<file path="src/rtl/regfile_wr_arbiter.sv">
// regfile_wr_arbiter: round-robin write-port arbiter for the register bank.
// Picks at most one requester per cycle and drives a registered one-hot
// register write enable, the shared data bus and a one-cycle grant pulse.
//
// Ports:
//   clk, rst   clock (rising edge), asynchronous active-high reset
//   req        per-requester write request (level)
//   req_addr   packed target register, requester i at [i*ADDR_W +: ADDR_W]
//   req_data   packed write data, requester i at [i*DATA_W +: DATA_W]
//   gnt        one-cycle grant pulse, one-hot or zero
//   reg_we     one-hot write enable to the register bank
//   reg_d      shared write data to the register bank (holds when idle)
//   wr_count   committed-write counter, wraps at 255
//   prot_err   write-to-r0 pulse (REGFILE_ARB_R0_PROTECT_EN only, else 0)
//
// Build option: define REGFILE_ARB_R0_PROTECT_EN to make register 0 a
// read-only zero register.
module regfile_wr_arbiter #(
   parameter int unsigned NUM_REQ  = 3,
   parameter int unsigned NUM_REGS = 4,
   parameter int unsigned ADDR_W   = 2,
   parameter int unsigned DATA_W   = 4
) (
   input  logic                        clk,
   input  logic                        rst,
   input  logic [NUM_REQ-1:0]          req,
   input  logic [NUM_REQ*ADDR_W-1:0]   req_addr,
   input  logic [NUM_REQ*DATA_W-1:0]   req_data,
   output logic [NUM_REQ-1:0]          gnt,
   output logic [NUM_REGS-1:0]         reg_we,
   output logic [DATA_W-1:0]           reg_d,
   output logic [7:0]                  wr_count,
   output logic                        prot_err
);

   localparam int unsigned PTR_W = $clog2(NUM_REQ);

   logic [PTR_W-1:0]    rr_ptr;
   logic [PTR_W-1:0]    rr_ptr_nxt;
   logic [NUM_REQ-1:0]  eligible;
   logic                win_valid;
   logic [PTR_W-1:0]    win_idx;
   logic [NUM_REQ-1:0]  win_gnt;
   logic [ADDR_W-1:0]   win_addr;
   logic [DATA_W-1:0]   win_data;
   logic [NUM_REGS-1:0] win_we;
   logic                win_prot;
   int unsigned         cand;

   // Round-robin search from rr_ptr upward; the requester currently holding
   // gnt is masked so it cannot be granted twice in a row on a stale req.
   always_comb begin
      eligible  = req & ~gnt;
      win_valid = 1'b0;
      win_idx   = '0;
      cand      = 0;
      for (int unsigned off = 0; off < NUM_REQ; off++) begin
         cand = 32'(rr_ptr) + off;
         if (cand >= NUM_REQ) cand = cand - NUM_REQ;
         if (!win_valid && eligible[PTR_W'(cand)]) begin
            win_valid = 1'b1;
            win_idx   = PTR_W'(cand);
         end
      end
   end

   // Winner payload select, write-enable decode and pointer advance.
   always_comb begin
      win_gnt  = '0;
      win_addr = '0;
      win_data = '0;
      win_we   = '0;
      win_prot = 1'b0;
      for (int unsigned i = 0; i < NUM_REQ; i++) begin
         if (32'(win_idx) == i) begin
            win_gnt[i] = win_valid;
            win_addr   = req_addr[i*ADDR_W +: ADDR_W];
            win_data   = req_data[i*DATA_W +: DATA_W];
         end
      end
      // Out-of-range addresses decode to no enable at all.
      for (int unsigned r = 0; r < NUM_REGS; r++) begin
         win_we[r] = win_valid && (32'(win_addr) == r);
      end
`ifdef REGFILE_ARB_R0_PROTECT_EN
      if (win_valid && (win_addr == '0)) begin
         win_prot = 1'b1;
         win_we   = '0;
      end
`endif
      if (win_valid && (32'(win_idx) == NUM_REQ - 1)) begin
         rr_ptr_nxt = '0;
      end else if (win_valid) begin
         rr_ptr_nxt = win_idx + PTR_W'(1);
      end else begin
         rr_ptr_nxt = rr_ptr;
      end
   end

   // Output and pointer registers; reset aborts any write in flight.
   always_ff @(posedge clk or posedge rst) begin
      if (rst) begin
         rr_ptr   <= '0;
         gnt      <= '0;
         reg_we   <= '0;
         reg_d    <= '0;
         wr_count <= '0;
         prot_err <= 1'b0;
      end else begin
         rr_ptr   <= rr_ptr_nxt;
         gnt      <= win_gnt;
         reg_we   <= win_we;
         prot_err <= win_prot;
         if (win_valid) reg_d <= win_data;
         if (|win_we) wr_count <= wr_count + 8'd1;
      end
   end

endmodule

</file>
<file path="config.mk">
export PLATFORM = asap7
export DESIGN_NAME = regfile_wr_arbiter
export DESIGN_NICKNAME = d
export VERILOG_FILES = /design/src/rtl/regfile_wr_arbiter.sv
export SDC_FILE = /design/constraint.sdc
export NUM_CORES = 1
export LEC_CHECK = 0
export CAP_MARGIN = 0
export CORE_MARGIN = 1
export CORE_UTILIZATION = 28
export CORNER = TC
export CTS_BUF_LIST = BUFx8_ASAP7_75t_R
export CTS_CLUSTER_DIAMETER = 50
export CTS_CLUSTER_SIZE = 16
export DETAILED_ROUTE_END_ITERATION = 16
export DONT_BUFFER_PORTS = 1
export GPL_TIMING_DRIVEN = 0
export SYNTH_ARGS = -nofsm -noshare
export SYNTH_HDL_FRONTEND = slang
export SYNTH_SLANG_ARGS = --single-unit
</file>
<file path="constraint.sdc">
# times in ps, capacitances in fF
create_clock -name clk -period 354 [get_ports clk]
set_clock_uncertainty 15 [all_clocks]
set_input_delay 17.7 -clock clk [delete_from_list [all_inputs] [get_ports clk]]
set_output_delay 17.7 -clock clk [all_outputs]
set_load 5 [all_outputs]
</file>
==> results of run 1 <==
## cells in the final DEF, fill, tap and decap left out, types with 3 or more instances in the layout
cell,netlist,layout
BUFx2,2,12
AOI21x1,3,3
OA211x2,4,4
AND2x2,9,9
BUFx8,0,3
TIEHIx1,1,21
AO221x1,6,6
AO21x1,9,9
AND3x1,6,6
INVx1,24,24
DFFASRHQNx1,21,21
XNOR2x2,5,5
## worst max path at each step
| stage | from | to | slack, ps | depth (start not counted) |
|---|---|---|---|---|
| CTS | gnt[2]$_DFF_PP0_ | wr_count[7]$_DFFE_PP0P_ | 32 | 6 |
| finish | gnt[2]$_DFF_PP0_ | wr_count[7]$_DFFE_PP0P_ | 33 | 6 |
| floorplan | gnt[2]$_DFF_PP0_ | wr_count[7]$_DFFE_PP0P_ | 49 | 6 |
| global route | gnt[2]$_DFF_PP0_ | wr_count[7]$_DFFE_PP0P_ | 24 | 6 |
| detailed placement | gnt[2]$_DFF_PP0_ | wr_count[7]$_DFFE_PP0P_ | 27 | 6 |
| global placement | gnt[2]$_DFF_PP0_ | wr_count[7]$_DFFE_PP0P_ | 32 | 6 |
## what timing repair did
action | CTS | global route
hold buffers | 10 | 0
hold endpoints to repair | 29 | 0
setup buffers | 0 | 0
## registers in the layout, summed over array words and instances, names as in the netlist
signal / cells
reg_d: 4
wr_count: 8
gnt: 3
reg_we: 4
rr_ptr: 2
## synthesized netlist by cell type
cell type | n | area (um2)
INVx1 | 24 | 1.05
DFFASRHQNx1 | 21 | 7.96
AND2x2 | 9 | 0.787
AO21x1 | 9 | 0.787
AND3x1 | 6 | 0.525
AO221x1 | 6 | 0.875
XNOR2x2 | 5 | 0.802
OA211x2 | 4 | 0.467
AOI21x1 | 3 | 0.350
AO32x1 | 2 | 0.233
BUFx2 | 2 | 0.146
NAND2x1 | 2 | 0.175
OAI21x1 | 2 | 0.233
OR3x1 | 2 | 0.175
OR4x1 | 2 | 0.204
AND2x4 | 1 | 0.146
AO22x1 | 1 | 0.131
AOI211x1 | 1 | 0.175
BUFx3 | 1 | 0.0875
INVx2 | 1 | 0.0583
NOR2x1 | 1 | 0.0875
TIEHIx1 | 1 | 0.0437
TIELOx1 | 1 | 0.0437
XNOR2x1 | 1 | 0.175
## worst reg2reg max path, stage delays in order (launching register included)
cell and delay (ps):
DFFASRHQNx1 69, AND2x4 30, AOI211x1 32, OR4x1 64, OR4x1 51, NOR2x1 18
XNOR2x1 23
## through the flow
stage	setup WS, ps	util (%)	hold slack, ps
3_3_place_gp	32.0	33.4	30.5
4_1_cts	32.3	35.9	0.706
5_1_grt	23.8	35.9	4.00
6_report	32.9	35.9	-1.84
3_5_place_dp	27.1	33.4	31.0
2_1_floorplan	49.3	-	23.3
## where the power goes
group | switching, mW | total, mW | internal [mW]
logic | 0.123 | 0.197 | 0.0735
registers | 0.0215 | 0.138 | 0.117
clock network | 0.0225 | 0.0521 | 0.0296
total | 0.167 | 0.387 | 0.220
## area by class of cell
class                           instances  area share, %
Tie cell                               22           4.94
Sequential cell                        21           40.9
Clock buffer                            3           2.69
Inverter                               25           5.69
Multi-Input combinational cell         57           32.5
Tap cell                               54           8.08
Buffer                                  3           1.20
Timing Repair Buffer                   10           3.74
Clock inverter                          1          0.299
## cells by family (layout without fill, tap and decap cells)
| kind of cell | count (synthesis) | after routing | share of synthesized area, % |
|---|---|---|---|
| AOI/OAI and AO/OA | 28 | 28 | 20.7 |
| buffers and inverters | 28 | 42 | 8.53 |
| other | 2 | 22 | 0.557 |
| and+or+nand+nor | 23 | 23 | 13.4 |
| DFF | 21 | 21 | 50.6 |
| xor gates and xnor gates | 6 | 6 | 6.22 |
## layer usage
metal / GRT usage [%] / vias up / share of wire [%]
M1: - / 399 / -
M2: 8.02 / 549 / 31
M3: 9.33 / 76 / 48
M4: 2.71 / 31 / 11
M5: 1.87 / 0 / 9.2
M6: 0 / 0 / 0
M7: 0 / - / 0
==> impl_metrics.py, run 1 <==
metrics = {
    "grt": {
        "overflow": 0,
        "grt_pass1_wl_um": 498,
        "grt.total_usage_pct": 4.49,
        "grt_start_max_net_pins": 22,
        "grt_pass1_vias": 1101,
    },
    "logic_synthesis": {
        "synthCells": 108,
        "ys_types": 24,
        "yosysSeqAreaShare_pct": 50.6,
        "postSynthAreaPerCell_um2": 0.146,
        "yosysWarnings": 1,
        "synth-seq-cells": 21,
        "syn_area_um2": 15.7,
    },
    "routing": {
        "wl_per_cell_um": 1.66,
        "detail-route-antenna-nets": 0,
        "wl_m3_um": 155,
        "wl_um": 325,
        "wl_m4_um": 36,
        "first_pass_iters": 4,
        "drtIter0Drc": 53,
        "wl_m2_um": 101,
        "drc_errors": 0,
        "vias": 1055,
        "vias_per_cell": 5.38,
    },
    "clocking": {
        "cts-resized-gates": 0,
        "clk_pin_slew_ps": 15,
        "cts_tree": "built",
        "root_buffer": "BUFx8",
        "clk_latency_ps": 45,
        "htreeDepth": 1,
        "cts_inserted_buffers": 3,
        "clkSinkCount": 21,
        "clk_path_buf_depth": 2,
    },
    "job": {
        "cap_viol_max_count": 0,
    },
    "sta": {
        "period_share_pct": 90.7,
        "slew_viol_final": 0,
        "min_period_ps": 321,
        "fin_setup_tns_ps": 0,
        "rsz0062_at_grt": "no",
        "hold_viol_final": 6,
        "worst_slew_pin_slew_ps": 178,
        "slew_headroom_pct": 44.3,
        "fmax_mhz": 3110,
        "holdWs_ps": -1.84,
        "setup_viol": 0,
    },
    "worst_setup_path": {
        "r2r_start": "gnt[2]$_DFF_PP0_",
        "cpMaxStageDelayCell": "DFFASRHQNx1",
        "cp_slowest_stage_delay_ps": 69,
        "cp.arrival_ps": 332,
        "critPathCaptureType": "flip-flop",
        "crit_family": "simple AND/OR/NAND/NOR gates",
        "r2r_cells": 6,
        "critPathRequiredTime_ps": 365,
        "path_class": "flip-flop to flip-flop",
        "r2r_end": "wr_count[7]$_DFFE_PP0P_",
        "cp_common_cell": "OR4x1",
        "cp-start-kind": "flip-flop",
        "crit_buf_inv": 0,
        "worstPathMaxFanout": 9,
        "reg2reg_slack_ps": 33,
        "cp_cell_sequence": "AND2x4 -> AOI211x1 -> OR4x1 -> OR4x1 -> NOR2x1 -> XNOR2x1",
    },
    "place": {
        "dpl.cell_count": 182,
        "place_area_um2": 18.2,
        "gp_congestion": 0.510,
        "place.detailed.hpwl_um": 260,
        "port_buffers": 0,
    },
    "run_status": {
        "status": "finished with violations",
        "violations": "hold timing",
    },
    "cells_and_area": {
        "multi_input_area_um2": 6.33,
        "stdcell_count": 196,
        "final_cell_area_um2": 19.5,
        "antennaDiodeCount": 0,
        "drive_above_1_share_pct": 26.1,
        "fin_nets": 166,
        "area_delta_synth_final_pct": 23.9,
        "seq_area_um2": 7.96,
        "fill_cells": 278,
    },
    "die": {
        "die_w_um": 9.49,
        "die_area_um2": 90.1,
        "fp.dieH_um": 9.49,
        "num_rows": 27,
        "io_pins": 43,
        "core-area_um2": 54.3,
        "start_util_pct": 28.9,
    },
    "power_and_ir_drop": {
        "powerDensity_mw_per_mm2": 19900,
        "leakage_nw": 10.8,
        "total_power_mw": 0.387,
        "ir_drop_v": 0.00321,
    },
    "worst_hold_path": {
        "hold_path.class": "primary input to asynchronous set/reset pin",
    },
}
Power figures use the tool's default switching activity.
==> run 2: changes to the inputs <==
- REMOVE_ABC_BUFFERS: not set -> 1
==> impl_metrics.py, run 2 (synthesized netlist as in run 1, its figures left out) <==
metrics = {
    "run_status": {
        "status": "finished with violations",
        "violations": "hold timing",
    },
    "worst_setup_path": {
        "r2r_end": "reg_we[3]$_DFF_PP0_",
        "path_class": "flip-flop to flip-flop",
        "r2r_cells": 9,
        "worstPathMaxFanout": 8,
        "r2r_start": "rr_ptr[0]$_DFFE_PP0P_",
        "cp.arrival_ps": 353,
        "reg2reg_slack_ps": 14,
        "critPathRequiredTime_ps": 367,
        "cp-start-kind": "flip-flop",
        "critPathCaptureType": "flip-flop",
    },
    "power_and_ir_drop": {
        "power_frac_comb_pct": 50.5,
        "p_clk_share_pct": 13.6,
        "seqPwrFrac_pct": 35.9,
        "powerDensity_mw_per_mm2": 19900,
        "sw_frac_of_total_pct": 43.2,
        "power.internal_mw": 0.218,
        "p_sw_mw": 0.166,
        "leakage_nw": 10.5,
        "total_power_mw": 0.385,
        "ir_drop_v": 0.00338,
    },
    "sta": {
        "worst_slew_pin_slew_ps": 177,
        "setup_viol": 0,
        "slew_headroom_pct": 44.6,
        "rsz0062_at_grt": "no",
        "period_share_pct": 96.1,
        "fmax_mhz": 2940,
        "slew_viol_final": 0,
        "holdWs_ps": -2.70,
        "hold_viol_final": 12,
        "fin_setup_tns_ps": 0,
        "min_period_ps": 340,
    },
    "routing": {
        "first_pass_iters": 4,
        "drtIter0Drc": 33,
        "wl_um": 320,
        "detail-route-antenna-nets": 0,
        "vias": 1066,
        "drc_errors": 0,
        "wl_per_cell_um": 1.65,
        "vias_per_cell": 5.49,
    },
    "clocking": {
        "cts_inserted_buffers": 3,
        "clkSinkCount": 21,
        "root_buffer": "BUFx8",
        "clk_path_buf_depth": 2,
        "cts_tree": "built",
        "clk_pin_slew_ps": 16,
        "htreeDepth": 1,
        "postCtsSetupRepairBufs": 0,
        "clk_latency_ps": 45,
    },
    "worst_hold_path": {
        "hold_path.class": "primary input to asynchronous set/reset pin",
    },
    "grt": {
        "overflow": 0,
        "grt_start_max_net_pins": 22,
        "grt_pass1_vias": 1061,
        "grt_pass1_wl_um": 491,
        "grt.total_usage_pct": 4.41,
    },
    "job": {
        "cap_viol_max_count": 0,
    },
    "die": {
        "start_util_pct": 28.9,
        "fp.dieH_um": 9.49,
        "die_area_um2": 90.1,
        "core-area_um2": 54.3,
        "num_rows": 27,
        "io_pins": 43,
        "die_w_um": 9.49,
    },
    "cells_and_area": {
        "fill_cells": 283,
        "largest_reg_flops": 8,
        "area_delta_synth_final_pct": 22.9,
        "final_cell_mix": "INVx1 (24), DFFASRHQNx1 (21), TIEHIx1 (21), BUFx2 (11)",
        "fin_nets": 164,
        "reg_top3": "wr_count (8), reg_d (4), reg_we (4)",
        "layout_commonest_cell": "INVx1",
        "antennaDiodeCount": 0,
        "drive_above_1_share_pct": 25.0,
        "largest_register": "wr_count",
    },
    "place": {
        "place.detailed.hpwl_um": 257,
        "port_buffers": 0,
        "gp_congestion": 0.499,
    },
}
run 2: changes by cell type in the layout (fill, tap and decap cells not counted), sizes merged:
cell  change
BUF       -2
run 2: area by class of cell:
type | count | area, um2 | share of cell area (%)
inverters | 25 | 1.11 | 5.74
flip-flops and latches | 21 | 7.96 | 41.2
tie cells | 22 | 0.962 | 4.98
well taps | 54 | 1.57 | 8.15
clock inverters | 1 | 0.0583 | 0.302
multi-input cells | 57 | 6.33 | 32.8
clock buffers | 3 | 0.525 | 2.72
repair buffers | 11 | 0.802 | 4.15
run 2: critical path, cell delays in order, from the launching register on:
cell and delay, ps:
DFFASRHQNx1 73, AO32x1 38, AO221x1 50, INVx2 28, AND2x2 27, AOI21x1 10
BUFx2 23, AOI21x1 11, BUFx2 22, AND3x1 24
run 2: worst max-delay path by stage:
stage | from | end | slack, ps | cells after the start
global placement | gnt[2]$_DFF_PP0_ | wr_count[7]$_DFFE_PP0P_ | 33 | 6
finish | rr_ptr[0]$_DFFE_PP0P_ | reg_we[3]$_DFF_PP0_ | 14 | 9
CTS | rr_ptr[0]$_DFFE_PP0P_ | reg_we[2]$_DFF_PP0_ | 13 | 9
floorplan | gnt[2]$_DFF_PP0_ | wr_count[7]$_DFFE_PP0P_ | 49 | 6
global route | rr_ptr[0]$_DFFE_PP0P_ | reg_we[2]$_DFF_PP0_ | 1 | 9
detailed placement | gnt[2]$_DFF_PP0_ | wr_count[7]$_DFFE_PP0P_ | 29 | 6
run 2: metrics by stage:
stage          hold slack (ps)  setup WS [ps]  std cells  util, %  cell area, um2
6_report                 -2.70           13.8        194     35.6            19.3
5_1_grt                   2.75           1.44        194     35.6            19.3
4_1_cts                  0.669           13.5        194     35.6            19.3
3_5_place_dp              31.2           28.5        179     33.0            17.9
3_3_place_gp              30.7           32.7        179     33.0            17.9
2_1_floorplan             23.3           49.3        125        -            16.4
run 2: metal layers:
| layer | global-route usage (%) | routed length [um] | vias up |
|---|---|---|---|
| M4 | 2.57 | 40 | 30 |
| M6 | 0 | 0 | 0 |
| M5 | 2.30 | 32 | 0 |
| M7 | 0 | 0 | - |
| M1 | - | - | 395 |
| M3 | 8.83 | 149 | 86 |
| M2 | 7.95 | 96 | 555 |
run 2: power groups by stage:
stage          Clock, mW  Combinational [mW]  Sequential [mW]
2_1_floorplan          0               0.175            0.137
3_3_place_gp           0               0.188            0.139
3_5_place_dp           0               0.190            0.140
4_1_cts           0.0526               0.197            0.138
5_1_grt           0.0545               0.203            0.141
6_report          0.0522               0.195            0.138
run 2: repair_timing:
item                       in CTS  in global routing
setup endpoints to repair       0                  0
gates resized for setup         0                  0
hold endpoints to repair       29                  0
hold buffers                   11                  0
==> run 3: changes to the inputs <==
- CORE_ASPECT_RATIO: not set -> 2
- PLACE_DENSITY_LB_ADDON: not set -> 0.1
==> impl_metrics.py, run 3 (synthesized netlist as in run 1, its figures left out) <==
metrics = {
    "die": {
        "die_area_um2": 91.9,
        "start_util_pct": 29.2,
        "num_rows": 38,
        "io_pins": 43,
        "fp.dieH_um": 12.6,
        "die_w_um": 7.30,
        "core-area_um2": 53.7,
    },
    "cells_and_area": {
        "drive_above_1_share_pct": 24.8,
        "area_delta_synth_final_pct": 27.6,
        "final_cell_mix": "INVx1 (25), DFFASRHQNx1 (21), TIEHIx1 (21), BUFx2 (10)",
        "largest_register": "wr_count",
        "postLayoutCoreUtil_pct": 37.3,
        "fin_nets": 165,
        "layout_commonest_cell": "INVx1",
        "antennaDiodeCount": 0,
        "largest_reg_flops": 8,
        "reg_top3": "wr_count (8), reg_d (4), reg_we (4)",
    },
    "power_and_ir_drop": {
        "leakage_nw": 10.6,
        "powerDensity_mw_per_mm2": 19400,
        "ir_drop_v": 0.00585,
    },
    "sta": {
        "rsz0062_at_grt": "no",
        "min_period_ps": 338,
        "slew_viol_final": 0,
        "setup_viol": 0,
        "postLayoutSetupSlackWorst_ps": 15.8,
        "holdWs_ps": 0.335,
        "fmax_mhz": 2960,
        "slew_headroom_pct": 42.2,
        "fin_setup_tns_ps": 0,
        "hold_viol_final": 0,
        "worst_slew_pin_slew_ps": 185,
        "period_share_pct": 95.5,
    },
    "worst_setup_path": {
        "crit_end": "reg_we[3]$_DFF_PP0_",
        "path_class": "flip-flop to flip-flop",
        "r2r_start": "gnt[2]$_DFF_PP0_",
        "r2r_end": "reg_we[3]$_DFF_PP0_",
        "critPathRequiredTime_ps": 369,
        "worstPathMaxFanout": 8,
        "crit_start": "gnt[2]$_DFF_PP0_",
        "critPathCaptureType": "flip-flop",
        "cp.arrival_ps": 353,
        "cp-start-kind": "flip-flop",
        "reg2reg_slack_ps": 16,
        "r2r_cells": 9,
    },
    "clocking": {
        "cts_tree": "built",
        "clk_latency_ps": 45,
        "clk_path_buf_depth": 2,
        "htreeDepth": 1,
        "clkSinkCount": 21,
        "root_buffer": "BUFx8",
        "clk_pin_slew_ps": 16,
        "cts_inserted_buffers": 3,
    },
    "routing": {
        "wl_per_cell_um": 1.52,
        "vias": 1093,
        "detail-route-antenna-nets": 0,
        "first_pass_iters": 3,
        "drtIter0Drc": 47,
        "vias_per_cell": 5.04,
        "drc_errors": 0,
        "wl_um": 330,
    },
    "place": {
        "port_buffers": 0,
        "pre_cts_ws_ps": 24.3,
        "place.detailed.hpwl_um": 267,
        "gp_congestion": 0.588,
    },
    "worst_hold_path": {
        "hold_path.class": "primary input to flip-flop",
    },
    "grt": {
        "grt_pass1_wl_um": 513,
        "grt_start_max_net_pins": 22,
        "overflow": 0,
        "grt.total_usage_pct": 4.48,
        "grt_pass1_vias": 1096,
    },
    "job": {
        "cap_viol_max_count": 0,
    },
    "run_status": {
        "status": "finished, final reports clean",
    },
}
-- run 3: repair_timing --
action / CTS / global route
setup buffers: 0 / 2
gates resized for setup: 0 / 0
hold buffers: 10 / 0
endpoints found under the hold margin: 29 / 0
endpoints found under the setup margin: 0 / 1
-- run 3: report_power, final --
part / internal [mW] / switching (mW)
combinational: 0.0759 / 0.124
clock: 0.0294 / 0.0221
sequential: 0.117 / 0.0211
total: 0.222 / 0.167
-- run 3: worst min path at each step --
stage | from | endpoint | slack [ps] | cells past startpoint
after floorplan | rst | gnt[0]$_DFF_PP0_ | 23 | 1
after global placement | req_addr[1] | reg_we[2]$_DFF_PP0_ | 31 | 3
after detailed placement | req_addr[1] | reg_we[3]$_DFF_PP0_ | 31 | 3
after CTS | req_addr[5] | reg_we[0]$_DFF_PP0_ | 0.3 | 4
after global routing | req_addr[5] | reg_we[0]$_DFF_PP0_ | 1 | 4
final | req_addr[5] | reg_we[0]$_DFF_PP0_ | 0.3 | 4
-- run 3: worst max-delay path, stage by stage (launching register included) --
cell and delay (ps):
DFFASRHQNx1 72, AO32x1 35, AO221x1 50, INVx2 28, AND2x2 28, AOI21x1 10, BUFx2 23, AOI21x1 13
AND3x1 27, BUFx2 18
-- run 3: metal layers --
layer,GRT usage [%],vias to the layer above,wire (um)
M6,0,0,0
M7,0,-,0
M4,2.67,22,41
M2,7.64,605,99
M3,9.75,69,173
M1,-,397,-
M5,1.65,0,14
-- run 3: final cells by class --
cell class	count	area [um2]
tap	76	2.22
fill	269	33.7
sequential	21	7.96
clock inverter	1	0.0437
tie	22	0.962
inverter	25	1.11
timing repair buffer	12	0.904
clock buffer	3	0.525
multi-input combinational	57	6.33
-- run 3: through the flow --
step	std cells	area [um2]	power [mW]
floorplan	125	16.4	0.311
global placement	201	18.6	0.328
detailed placement	201	18.6	0.330
CTS	215	19.9	0.387
global route	217	20.0	0.403
finish	217	20.0	0.389
